==> src/rtl/snake_game_ctrl_if.sv <==
// Signal bundle between the snake game controller and its datapath/board.
//   master : the datapath side (drives buttons, collision, apple_eaten)
//   slave  : the controller side (drives game_mode, choice, board_w, dir,
//            move_tick, start, score)
interface snake_game_ctrl_if;
  logic       up;
  logic       down;
  logic       left;
  logic       right;
  logic       collision;
  logic       apple_eaten;
  logic [1:0] game_mode;
  logic [1:0] choice;
  logic [3:0] board_w;
  logic [1:0] dir;
  logic       move_tick;
  logic       start;
  logic [7:0] score;

  modport master (
    output up, down, left, right, collision, apple_eaten,
    input  game_mode, choice, board_w, dir, move_tick, start, score
  );

  modport slave (
    input  up, down, left, right, collision, apple_eaten,
    output game_mode, choice, board_w, dir, move_tick, start, score
  );
endinterface

==> src/rtl/snake_game_ctrl.sv <==
// Snake game control FSM: menu selection, game start, heading control,
// move-tick timing with speed-up on apples, game-over handling.
// Ports:
//   clk      : clock, all state updates on rising edge
//   reset_n  : asynchronous active-low reset
//   bus      : snake_game_ctrl_if.slave (buttons, collision, apple_eaten in;
//              game_mode, choice, board_w, dir, move_tick, start, score out)
//
// state | meaning
// MENU  | choose board size with left/right, up starts a game
// PLAY  | snake moving, move_tick every period cycles
// OVER  | game ended by collision, any press returns to MENU
module snake_game_ctrl #(
  parameter int MOVE_PERIOD = 10000000,
  parameter int MIN_PERIOD  = 2000000,
  parameter int SPEED_STEP  = 500000
) (
  input  logic                clk,
  input  logic                reset_n,
  snake_game_ctrl_if.slave    bus
);

  typedef enum logic [1:0] {
    MENU = 2'b00,
    PLAY = 2'b01,
    OVER = 2'b10
  } mode_e;

  localparam logic [23:0] MOVE_P = 24'(MOVE_PERIOD);
  localparam logic [23:0] MIN_P  = 24'(MIN_PERIOD);
  localparam logic [23:0] STEP_P = 24'(SPEED_STEP);

  mode_e       mode_q;
  logic [1:0]  choice_q;
  logic [3:0]  board_w_q;
  logic [1:0]  dir_q;
  logic [1:0]  pend_q;
  logic        tick_q;
  logic        start_q;
  logic [7:0]  score_q;
  logic [23:0] cnt_q;
  logic [23:0] period_q;
  logic [3:0]  btn_q;

  logic [3:0]  btn_now;
  logic [3:0]  press;
  logic        any_press;
  logic [1:0]  sel_dir;
  logic [3:0]  board_w_d;
  logic [23:0] period_d;
  logic [24:0] dec_floor;
  logic        tick_hit;

  // bit order: up, down, left, right (priority high to low)
  assign btn_now   = {bus.up, bus.down, bus.left, bus.right};
  assign press     = btn_now & ~btn_q;
  assign any_press = |press;

  always_comb begin
    sel_dir = 2'b00;
    if (press[3])      sel_dir = 2'b10;
    else if (press[2]) sel_dir = 2'b11;
    else if (press[1]) sel_dir = 2'b01;
    else               sel_dir = 2'b00;
  end

  always_comb begin
    board_w_d = 4'd10;
    case (choice_q)
      2'd0:    board_w_d = 4'd6;
      2'd1:    board_w_d = 4'd8;
      default: board_w_d = 4'd10;
    endcase
  end

  // Subtract only when the result stays at or above the floor; the compare
  // is done one bit wider so MIN+STEP cannot wrap.
  assign dec_floor = {1'b0, MIN_P} + {1'b0, STEP_P};
  assign period_d  = ({1'b0, period_q} >= dec_floor) ? (period_q - STEP_P) : MIN_P;

  // >= rather than == so a period shortened below the running count still
  // produces a tick on the next cycle instead of letting the counter run away.
  assign tick_hit = (cnt_q >= (period_q - 24'd1));

  always_ff @(posedge clk or negedge reset_n) begin
    if (!reset_n) begin
      mode_q    <= MENU;
      choice_q  <= 2'd0;
      board_w_q <= 4'd10;
      dir_q     <= 2'b00;
      pend_q    <= 2'b00;
      tick_q    <= 1'b0;
      start_q   <= 1'b0;
      score_q   <= 8'd0;
      cnt_q     <= 24'd0;
      period_q  <= MOVE_P;
      // buttons held through reset must be released before they count
      btn_q     <= 4'b1111;
    end else begin
      btn_q   <= btn_now;
      start_q <= 1'b0;
      tick_q  <= 1'b0;
      case (mode_q)
        MENU: begin
          if (press[3]) begin
            board_w_q <= board_w_d;
            start_q   <= 1'b1;
            mode_q    <= PLAY;
            dir_q     <= 2'b00;
            pend_q    <= 2'b00;
            score_q   <= 8'd0;
            cnt_q     <= 24'd0;
            period_q  <= MOVE_P;
          end else if (press[2]) begin
            choice_q <= choice_q;
          end else if (press[1]) begin
            if (choice_q != 2'd0) choice_q <= choice_q - 2'd1;
          end else if (press[0]) begin
            if (choice_q < 2'd2) choice_q <= choice_q + 2'd1;
          end
        end
        PLAY: begin
          if (bus.collision) begin
            mode_q <= OVER;
          end else begin
            if (tick_hit) begin
              cnt_q  <= 24'd0;
              tick_q <= 1'b1;
              dir_q  <= pend_q;
            end else begin
              cnt_q <= cnt_q + 24'd1;
            end
            // reversal check uses the committed heading before this edge;
            // opposite headings differ only in the LSB
            if (any_press && (sel_dir != (dir_q ^ 2'b01))) pend_q <= sel_dir;
            if (bus.apple_eaten) begin
              if (score_q != 8'hFF) score_q <= score_q + 8'd1;
              period_q <= period_d;
            end
          end
        end
        OVER: begin
          if (any_press) begin
            mode_q   <= MENU;
            choice_q <= 2'd0;
          end
        end
        default: mode_q <= MENU;
      endcase
    end
  end

  assign bus.game_mode = mode_q;
  assign bus.choice    = choice_q;
  assign bus.board_w   = board_w_q;
  assign bus.dir       = dir_q;
  assign bus.move_tick = tick_q;
  assign bus.start     = start_q;
  assign bus.score     = score_q;

endmodule

==> src/flat_wrapper.sv <==
// flat-port wrapper written by rule: the top's interface ports become plain ports
module snake_game_ctrl_flat 
#(
  parameter int MOVE_PERIOD = 10000000,
  parameter int MIN_PERIOD  = 2000000,
  parameter int SPEED_STEP  = 500000
)
  (clk, reset_n, bus_up, bus_down, bus_left, bus_right, bus_collision, bus_apple_eaten, bus_game_mode, bus_choice, bus_board_w, bus_dir, bus_move_tick, bus_start, bus_score);
  snake_game_ctrl_if bus_i ();
  input  logic clk;
  input  logic reset_n;
  input wire logic [$bits(bus_i.up)-1:0] bus_up;
  input wire logic [$bits(bus_i.down)-1:0] bus_down;
  input wire logic [$bits(bus_i.left)-1:0] bus_left;
  input wire logic [$bits(bus_i.right)-1:0] bus_right;
  input wire logic [$bits(bus_i.collision)-1:0] bus_collision;
  input wire logic [$bits(bus_i.apple_eaten)-1:0] bus_apple_eaten;
  output wire logic [$bits(bus_i.game_mode)-1:0] bus_game_mode;
  output wire logic [$bits(bus_i.choice)-1:0] bus_choice;
  output wire logic [$bits(bus_i.board_w)-1:0] bus_board_w;
  output wire logic [$bits(bus_i.dir)-1:0] bus_dir;
  output wire logic [$bits(bus_i.move_tick)-1:0] bus_move_tick;
  output wire logic [$bits(bus_i.start)-1:0] bus_start;
  output wire logic [$bits(bus_i.score)-1:0] bus_score;
  assign bus_i.up = bus_up;
  assign bus_i.down = bus_down;
  assign bus_i.left = bus_left;
  assign bus_i.right = bus_right;
  assign bus_i.collision = bus_collision;
  assign bus_i.apple_eaten = bus_apple_eaten;
  assign bus_game_mode = bus_i.game_mode;
  assign bus_choice = bus_i.choice;
  assign bus_board_w = bus_i.board_w;
  assign bus_dir = bus_i.dir;
  assign bus_move_tick = bus_i.move_tick;
  assign bus_start = bus_i.start;
  assign bus_score = bus_i.score;
  snake_game_ctrl #(.MOVE_PERIOD(MOVE_PERIOD), .MIN_PERIOD(MIN_PERIOD), .SPEED_STEP(SPEED_STEP)) u_core (.clk(clk), .reset_n(reset_n), .bus(bus_i));
endmodule
==> config.mk <==
export PLATFORM = asap7
export DESIGN_NAME = snake_game_ctrl_flat
export DESIGN_NICKNAME = d
export VERILOG_FILES = /design/src/rtl/snake_game_ctrl_if.sv /design/src/rtl/snake_game_ctrl.sv /design/src/flat_wrapper.sv
export SDC_FILE = /design/constraint.sdc
export NUM_CORES = 1
export LEC_CHECK = 0
export BUFFER_PORTS_ARGS = -buffer_cell BUFx4_ASAP7_75t_R
export CORE_ASPECT_RATIO = 2
export CORE_UTILIZATION = 60
export CORNER = WC
export DETAILED_ROUTE_END_ITERATION = 10
export HOLD_SLACK_MARGIN = 3.0
export PLACE_DENSITY = 0.8
export SLEW_MARGIN = 20
export SYNTH_ARGS = -nofsm -noshare
export SYNTH_HDL_FRONTEND = slang
export SYNTH_SLANG_ARGS = --single-unit
==> constraint.sdc <==
# times in ps, capacitances in fF
create_clock -name clk -period 950 [get_ports clk]
set_clock_uncertainty 5 [all_clocks]
set_input_delay 0 -clock clk [delete_from_list [all_inputs] [get_ports clk]]
set_output_delay 0 -clock clk [all_outputs]
set_load 1 [all_outputs]
==> results of run 1 <==
[path summary, 6_finish.rpt]
kind | end | from | slack, ps
max | u_core.cnt_q[21] | u_core.period_q[8] | 124
max reg2reg | u_core.cnt_q[21] | u_core.period_q[8] | 124
min reg2reg | u_core.bus.board_w[3] | u_core.bus.board_w[3] | 81
min | u_core.period_q[22] | reset_n | 3
min in group clk | u_core.period_q[18] | bus_apple_eaten | 15
max in group asynchronous | u_core.btn_q[2] | reset_n | 780
[power by group through the flow]
| stage | Combinational (mW) | Clock [mW] | Sequential, mW |
|---|---|---|---|
| after floorplan | 0.102 | 0 | 0.0811 |
| after global placement | 0.113 | 0 | 0.0892 |
| after detailed placement | 0.115 | 0 | 0.0895 |
| after CTS | 0.116 | 0.0494 | 0.0882 |
| after global routing | 0.122 | 0.0516 | 0.0895 |
| final | 0.117 | 0.0493 | 0.0883 |
[through the flow]
step / worst slack (ps) / total power [mW] / hold WS [ps] / instances
after floorplan: 171.0 / 0.1835 / -47.84 / 576
after global placement: 141.8 / 0.2026 / 16.20 / 688
after detailed placement: 137.2 / 0.2041 / 16.75 / 688
after CTS: 131.0 / 0.2541 / 6.523 / 729
after global routing: 101.6 / 0.2633 / 5.824 / 729
final: 124.3 / 0.2547 / 3.439 / 729
[cells by family (layout without fill, tap and decap cells)]
logic type,count (synthesis),count (layout),share of synthesized area (%)
AO/OA/AOI/OAI,137,137,23.71
other,2,69,0.1268
adder cells (fa/ha/maj),2,2,0.3804
XOR/XNOR,26,26,6.065
AND/OR/NAND/NOR,185,185,25.23
buffers and inverters,89,132,7.122
flip-flops,68,68,37.36
[routing by layer]
metal,GRT usage (%),vias up
M3,27.14,268
M6,0,0
M4,2.628,45
M7,0,-
M5,3.970,0
M1,-,1924
M2,17.99,2875
[tightest hold or removal path: cells and delay by family]
kind     cells  cell delay, ps
buf+inv      5             151
[synthesized netlist by cell type]
| master | n |
|---|---|
| XOR2x2 | 8 |
| AOI221x1 | 4 |
| TIEHIx1 | 1 |
| OAI21x1 | 21 |
| BUFx2 | 35 |
| TIELOx1 | 1 |
| AND2x4 | 1 |
| DFFASRHQNx1 | 68 |
| NAND3x1 | 4 |
| OR2x2 | 11 |
| NAND2x1 | 26 |
| OA21x2 | 27 |
| OR3x1 | 24 |
| OA33x2 | 1 |
| OA31x2 | 1 |
| XNOR2x1 | 1 |
| AND4x1 | 16 |
| AO211x2 | 2 |
| AOI22x1 | 5 |
| OA211x2 | 5 |
| AND3x2 | 1 |
| OR5x2 | 1 |
| MAJx2 | 2 |
| OR5x1 | 5 |
| AO221x1 | 4 |
| AND5x1 | 3 |
| AOI21x1 | 10 |
| AO22x1 | 2 |
| OAI22x1 | 2 |
| OA22x2 | 2 |
| OR4x1 | 8 |
| AND2x2 | 31 |
| OR4x2 | 3 |
| NOR3x1 | 2 |
| INVx1 | 54 |
| AO31x2 | 3 |
| XNOR2x2 | 17 |
| AND3x1 | 36 |
| AO21x1 | 36 |
| AOI211x1 | 6 |
| NOR2x1 | 13 |
| AO32x1 | 6 |
[flip-flops by register name, indices dropped and copies added, names as in the netlist]
| signal | count |
|---|---|
| u_core.bus.game_mode | 2 |
| u_core.cnt_q | 24 |
| u_core.period_q | 19 |
| u_core.pend_q | 2 |
| u_core.btn_q | 4 |
| u_core.bus.score | 8 |
| u_core.bus.move_tick | 1 |
| u_core.bus.start | 1 |
| u_core.bus.board_w | 3 |
| u_core.bus.dir | 2 |
| u_core.bus.choice | 2 |
[layout make-up]
class | count | area share (%)
clock buffers | 14 | 2.066
clock inverters | 2 | 0.2194
inverters | 54 | 2.962
multi-input cells | 350 | 47.92
flip-flops and latches | 68 | 32.32
well taps | 110 | 4.022
tie cells | 69 | 3.784
repair buffers | 62 | 6.709
[placed cells by master, fill, tap and decap left out, types with 3 or more instances in the layout]
master	instances
OR3x1	24
OR2x2	11
AND2x2	31
XNOR2x2	17
OR5x1	5
DFFASRHQNx1	68
AOI22x1	5
AO221x1	4
TIEHIx1	68
OA21x2	27
AOI211x1	6
OR4x2	3
AOI21x1	10
AO32x1	6
AND4x1	16
AO31x2	3
NAND2x1	26
BUFx2	37
XOR2x2	8
OA211x2	5
BUFx4	35
NAND3x1	4
INVx1	54
AOI221x1	4
AND3x1	36
OAI21x1	21
NOR2x1	13
OR4x1	8
AO21x1	36
AND5x1	3
==> impl_metrics.yaml, run 1 <==
power:
  p_sw_mw: 0.1004
  ir_drop_mv: 0.8945
  p_int_mw: 0.1534
  clkPwrFrac_pct: 19.3
  leakage_nw: 852.6
  p_comb_share_pct: 46.0
  p_sw_share_pct: 39.43
  p_per_area_nw_per_um2: 3194
  seq_power_share_pct: 34.7
clock_network:
  clock_tree.buffer_depth: 2
  clock_sinks: 68
  post-cts-setup-buffer-count: 0
  clk_pin_slew_worst_paths_ps: 35
  cts-buffers-inserted: 9
  root_buffer: "BUFx4"
  cts_hold_buf: 25
  worstSkewPairLatency_ps: 93
  cts_tree: "done"
  cts-htree-levels: 3
critical_path:
  cp_top_family: "simple AND/OR/NAND/NOR gates"
  cp.arrival_ps: 885
  r2r_cells: 10
  path_buf_inv: 1
  path_cells: "AND5x1, AND4x1, XNOR2x2, OAI22x1, AOI22x1, OA31x2, AO21x1, AO21x1, BUFx2, AND3x2"
  worst-path-stages: 10
  crit_required_ps: 1009
  cp_max_fo: 21
  worst-setup-path-type: "reg -> reg"
  cpMostUsedCell: "AO21x1"
  cp_slowest_cell: "DFFASRHQNx1"
  crit_path_start_kind: "flip-flop"
  cp-end-kind: "flip-flop"
  max_stage_delay_ps: 135
sta:
  tightest_slew_ps: 227.8
  fmax_mhz: 1211
  hold_viol_final: 0
  setup_viol: 0
  setup_tns_ps: 0
  rsz0062_at_grt: "false"
  fin_crit_sh_pct: 86.91
  slew_viol_final: 0
  relSlewSlack_pct: 28.81
  min_period_ps: 825.7
placement:
  gp_congestion: 0.5789
  placed_cell_area_um2: 76.03
  io_buffer_count: 26
  dp_hpwl_mm: 1.063
final_layout:
  regArea_um2: 25.78
  drive_gt1_share_pct: 31.34
  final_util_pct: 71.55
  multi_input_area_um2: 38.21
  area_delta_synth_final_pct: 15.60
  fill_cells: 586
  antennaDiodeCount: 0
  nets: 622
  final_cell_area_um2: 79.75
logic_synthesis:
  synth_area_um2: 68.99
  avgSynthCellArea_um2: 0.1355
  ys_seq_area_share_pct: 37.36
  ys_ff_latch: 68
  post-synth-top-area-fraction_pct: 37.36
  yosysTopAreaCell: "DFFASRHQNx1"
  synth_cell_types: 42
  synthCells: 509
  synth_area_leaders: "DFFASRHQNx1 37%, AND3x1 4.6%, AO21x1 4.6%"
  ys_warn_count: 1
route:
  wl_m3_um: 888
  initialDrtViolationCount: 81
  wire_per_inst_um: 1.959
  dr.max_layer_used: "M5"
  vias: 5112
  dr_wl_m4_um: 96
  first_pass_iters: 4
  routed_wl_mm: 1.428
  drc: 0
  avgViaCountPerCell: 7.012
  postRouteAntennaNets: 0
  wirelength_m2_um: 387
grt:
  grt_max_degree: 38
  grt_first_pass_wirelength_mm: 2.272
  track_usage_pct: 10.88
  grt_overflow: 0
  first_global_vias: 4925
outcome:
  outcome: "completed"
floorplan:
  die-area_um2: 164.5
  die_y_um: 17.16
  core_um2: 111.5
  die_w_um: 9.582
  initial_core_util_pct: 61.90
  io_pins: 28
  num_rows: 55
worst_hold_path:
  hp-class: "in -> async"
job:
  cap_viol_max_count: 0
No activity file was read; power rests on OpenSTA's default activity.
==> run 2, diff against run 1 <==
Settings changed: CELL_PAD_IN_SITES_DETAIL_PLACEMENT from default to 0, CELL_PAD_IN_SITES_GLOBAL_PLACEMENT from default to 1, CORE_ASPECT_RATIO 2 to default, CORE_UTILIZATION 60 to 50, PLACE_DENSITY 0.8 to default, PLACE_DENSITY_LB_ADDON from default to 0.1.
==> run 2 against run 1 <==
Effect of this change: cell count shrank 3.6%; global-route usage shrank 2.1 points; setup slack lost 7.0 ps; routed wire length shrank 6.4%.
==> impl_metrics.yaml, run 2 (synthesis results as in run 1) <==
outcome:
  outcome: "completed"
route:
  first_pass_iters: 4
  initialDrtViolationCount: 95
  wl_m3_um: 717
  dr.max_layer_used: "M5"
  drc: 0
  wire_per_inst_um: 1.900
  wirelength_m2_um: 506
  routed_wl_mm: 1.336
  avgViaCountPerCell: 7.001
  vias: 4922
  dr_wl_m4_um: 76
  postRouteAntennaNets: 0
placement:
  dp_hpwl_um: 987.8
  io_buffer_count: 26
  gp_congestion: 0.5451
  place_inst: 663
clock_network:
  clock_tree.buffer_depth: 2
  worstSkewPairLatency_ps: 93
  cts_tree: "done"
  root_buffer: "BUFx4"
  clock_sinks: 68
  clk_pin_slew_worst_paths_ps: 33
  cts-htree-levels: 3
  post-cts-setup-buffer-count: 0
  cts-buffers-inserted: 9
  cts_hold_buf: 25
floorplan:
  core_um2: 136.0
  io_pins: 28
  num_rows: 43
  die_w_um: 13.75
  die-area_um2: 189.0
  die_y_um: 13.75
  initial_core_util_pct: 50.71
sta:
  tightest_slew_ps: 209.2
  setup_viol: 0
  hold_viol_final: 0
  setup_tns_ps: 0
  slew_viol_final: 0
  fmax_mhz: 1201
  min_period_ps: 832.7
  rsz0062_at_grt: "false"
  fin_crit_sh_pct: 87.65
  relSlewSlack_pct: 34.61
critical_path:
  worst-setup-path-type: "reg -> reg"
  cp.arrival_ps: 891
  path_buf_inv: 1
  cp-end-kind: "flip-flop"
  crit_path_start_kind: "flip-flop"
  cpMostUsedCell: "AO21x1"
  cp_max_fo: 21
  r2r_slack_ps: 117
  max_stage_delay_ps: 134
  crit_required_ps: 1009
  cp_slowest_cell: "DFFASRHQNx1"
  path_cells: "AND5x1, AND4x1, XNOR2x2, OAI22x1, AOI22x1, OA31x2, AO21x1, AO21x1, BUFx2, AND3x2"
  cp_top_family: "simple AND/OR/NAND/NOR gates"
job:
  cap_viol_max_count: 0
final_layout:
  nets: 621
  regMostFlops: "u_core.cnt_q"
  largest_reg_flops: 24
  layout_common_cells: "68 x DFFASRHQNx1, 68 x TIEHIx1, 54 x INVx1, 36 x AND3x1, 36 x AO21x1"
  drive_gt1_share_pct: 31.12
  area_delta_synth_final_pct: 14.20
  final_cells: 703
  antennaDiodeCount: 0
grt:
  first_global_vias: 4718
  track_usage_pct: 8.797
  grt_overflow: 0
  grt_max_degree: 40
  grt_first_pass_wirelength_mm: 2.169
power:
  p_comb_share_pct: 45.7
  seq_power_share_pct: 35.9
  p_int_mw: 0.1498
  p_per_area_nw_per_um2: 3159
  leakage_nw: 848.1
  ir_drop_mv: 0.8846
  p_sw_share_pct: 39.48
  p_sw_mw: 0.09827
  clkPwrFrac_pct: 18.4
worst_hold_path:
  hp-class: "in -> async"
[run 2: cell count changes in the layout (fill, tap and decap cells not counted), sizes merged]
| cell | previous run | this run |
|---|---|---|
| BUF | 76 | 73 |
| INV | 56 | 57 |
[run 2: final cells by class]
type / count / area [um^2]
inverter: 54 / 2.362
timing repair buffer: 61 / 5.278
clock buffer: 12 / 1.400
fill: 759 / 57.26
tap: 86 / 2.508
sequential: 68 / 25.78
multi-input combinational: 350 / 38.21
tie: 69 / 3.018
clock inverter: 3 / 0.2333
[run 2: layer usage]
metal / track usage, % / vias up
M1: - / 1922
M2: 18.31 / 2789
M3: 19.10 / 180
M4: 2.310 / 31
M5: 3.020 / 0
M6: 0 / 0
M7: 0 / -
[run 2: final timing paths]
path	start	endpoint	cells past startpoint
max	u_core.period_q[8]	u_core.cnt_q[21]	10
min	reset_n	u_core.cnt_q[19]	5
max reg2reg	u_core.period_q[8]	u_core.cnt_q[21]	10
min reg2reg	u_core.bus.board_w[3]	u_core.bus.board_w[3]	1
max in group asynchronous	reset_n	u_core.btn_q[2]	5
min in group clk	bus_apple_eaten	u_core.period_q[17]	4
[run 2: power groups by stage]
stage,clock network [mW],registers (mW),logic (mW)
finish,0.0458,0.0894,0.114
global route,0.0486,0.0908,0.120
CTS,0.0466,0.0894,0.114
detailed placement,0,0.0908,0.112
global placement,0,0.0905,0.111
floorplan,0,0.0811,0.102
[run 2: through the flow]
step	hold slack, ps	util (%)	worst slack, ps	total power, mW	area (um^2)
after global placement	16.42	55.32	139.6	0.2020	75.26
after global routing	7.716	57.91	88.82	0.2591	78.79
after CTS	7.372	57.91	122.1	0.2499	78.79
after detailed placement	16.56	55.32	127.0	0.2028	75.26
after floorplan	-47.84	-	171.0	0.1835	71.92
final	6.598	57.91	117.3	0.2489	78.79
[run 2: worst min-delay path, delay by kind of cell]
kind / cells / cell delay [ps]
buffers and inverters: 5 / 152
==> run 3, diff against run 2 <==
Settings changed: ABC_AREA from default to 1.
==> run 3 against run 2 <==
Effect of this change: via count grew 7.4%; critical endpoint is now u_core.cnt_q[23]; maximum frequency grew 6.5%; highest routed layer unchanged; largest cell class unchanged; count of clock-buffer cells in the layout grew 2; non-clock buffer count shrank 4.
==> impl_metrics.yaml, run 3 <==
critical_path:
  setup.worst_path.start: "u_core.period_q[5]"
  worst-setup-path-type: "reg -> reg"
  cp-end-kind: "flip-flop"
  crit_path_start_kind: "flip-flop"
  cpMostUsedCell: "NOR2x1"
  path_cells: "NAND2x2, NOR2x2, NAND2x2, NOR2x2, AOI21x1, INVx1, AOI21x1, NOR2x1, NAND2x1, NOR2x1, NAND2x1, NOR2x1, NOR2x1, AOI21x1, BUFx6f, INVx1, AND2x2"
  max_stage_delay_ps: 157
  cp_max_fo: 9
  cp.arrival_ps: 841
  cp_slowest_cell: "DFFASRHQNx1"
  r2r_start: "u_core.period_q[5]"
  crit_required_ps: 1009
logic_synthesis:
  avgSynthCellArea_um2: 0.1320
  synth_cell_types: 40
  synthCells: 601
  yosysTopAreaCell: "DFFASRHQNx1"
  synth_area_um2: 79.34
  ys_seq_area_share_pct: 32.49
  synth_area_leaders: "DFFASRHQNx1 32%, NAND2x1 7.6%, NOR2x1 6.9%"
  synth_common_cells: "95 x INVx1, 69 x NAND2x1, 68 x DFFASRHQNx1, 63 x NOR2x1, 41 x AOI21x1"
  yosysMostFrequentCell: "INVx1"
  ys_ff_latch: 68
  ys_warn_count: 1
  synthFlopType: "DFFASRHQNx1"
  post-synth-top-area-fraction_pct: 32.49
  ys_async_sr_fraction_pct: 100.0
route:
  avgViaCountPerCell: 6.503
  vias: 5287
  wire_per_inst_um: 1.840
  postRouteAntennaNets: 0
  initialDrtViolationCount: 126
  first_pass_iters: 4
  drc: 0
  routed_wl_mm: 1.496
grt:
  grt_overflow: 0
  track_usage_pct: 9.079
  grt_first_pass_wirelength_mm: 2.474
  first_global_vias: 5058
  grt_max_degree: 40
clock_network:
  cts_tree: "done"
  root_buffer: "BUFx4"
  worstSkewPairLatency_ps: 92
  clock_tree.buffer_depth: 2
  clk_pin_slew_worst_paths_ps: 35
  cts-htree-levels: 3
  cts-buffers-inserted: 9
  clock_sinks: 68
placement:
  gp_congestion: 0.5555
  dp_slack_ps: 170.5
  io_buffer_count: 26
  dp_hpwl_mm: 1.171
  placed_cell_area_um2: 85.88
floorplan:
  die-area_um2: 213.1
  core_um2: 155.6
  die_w_um: 14.60
  num_rows: 46
  initial_core_util_pct: 50.99
  die_y_um: 14.60
  io_pins: 28
final_layout:
  final_cell_area_um2: 89.59
  largest_reg_flops: 24
  regMostFlops: "u_core.cnt_q"
  final_common_cell: "INVx1"
  nets: 724
  layout_common_cells: "95 x INVx1, 69 x NAND2x1, 68 x DFFASRHQNx1, 68 x TIEHIx1, 63 x NOR2x1"
  antennaDiodeCount: 0
  drive_gt1_share_pct: 25.38
  area_delta_synth_final_pct: 12.92
sta:
  relSlewSlack_pct: 31.49
  tightest_slew_ps: 219.2
  rsz0062_at_grt: "false"
  fin_crit_sh_pct: 82.30
  fmax_mhz: 1279
  hold_viol_final: 0
  min_period_ps: 781.9
  hold_slack_ps: 6.656
  slew_viol_final: 0
  setup_slack_ps: 168.1
  setup_tns_ps: 0
  setup_viol: 0
job:
  cap_viol_max_count: 0
worst_hold_path:
  hold_start: "bus_collision"
  hp-class: "in -> reg"
outcome:
  outcome: "completed"
power:
  ir_drop_mv: 1.226
  leakage_nw: 977.9
  power.total_mw: 0.2896
  p_per_area_nw_per_um2: 3232
-- run 3: cell types whose count changed after synthesis, sizes merged, moves of 20 or more --
cell / before / now
INV: 54 / 97
XOR2: 8 / 34
AOI21: 10 / 41
NAND2: 26 / 74
NOR2: 13 / 83
NAND3: 4 / 24
-- run 3: per-stage QoR --
stage,util [%],instances
global route,57.58,813
CTS,57.53,812
global placement,55.19,773
floorplan,-,668
finish,57.58,813
detailed placement,55.19,773
-- run 3: what timing repair did --
action,4_1_cts,5_1_grt
setup buffers,0,0
endpoints found under the hold margin,49,2
hold buffers,23,1
-- run 3: critical path: cells and delay by family, from the launching register on --
kind / cells / cell delay, ps
and+or+nand+nor: 11 / 379
DFF: 1 / 157
AOI/OAI and AO/OA: 3 / 104
buffers and inverters: 3 / 100
-- run 3: power by group --
group          leakage (nW)  internal (mW)  total (mW)  switching, mW
sequential              140         0.0660      0.0851         0.0190
clock                  32.8         0.0267      0.0508         0.0241
combinational           805         0.0643       0.154         0.0886
total                   978          0.157       0.290          0.132
-- run 3: routing by layer --
metal	track usage (%)	vias up	routed length, um
M7	0	-	0
M1	-	2064	-
M3	19.17	172	784
M5	2.007	0	24
M6	0	0	0
M4	1.888	21	72
M2	20.87	3030	615
-- run 3: layout make-up --
class	count	area (um^2)
flip-flops and latches	68	25.78
clock inverters	2	0.1750
inverters	97	4.272
clock buffers	14	1.720
well taps	92	2.683
tie cells	69	3.018
repair buffers	57	5.059
fillers	868	66.00
multi-input cells	414	46.89
-- run 3: kinds of logic after synthesis --
logic type	Yosys count	synth area share, %
AND/OR/NAND/NOR	247	33.37
AO/OA/AOI/OAI	130	18.27
buffers and inverters	117	8.306
flip-flops	68	32.49
XOR/XNOR	36	7.295
other	2	0.1103
adder cells (fa/ha/maj)	1	0.1654
-- run 3: worst paths after layout --
path,endpoint,cells after the start,slack [ps]
worst max-delay path,u_core.cnt_q[23],17,168
worst min-delay path,u_core.bus.move_tick,5,7
worst max register to register,u_core.cnt_q[23],17,168
worst min register to register,u_core.bus.score[2],1,80
max in group asynchronous,u_core.period_q[20],5,777
min in group asynchronous,u_core.cnt_q[3],5,15
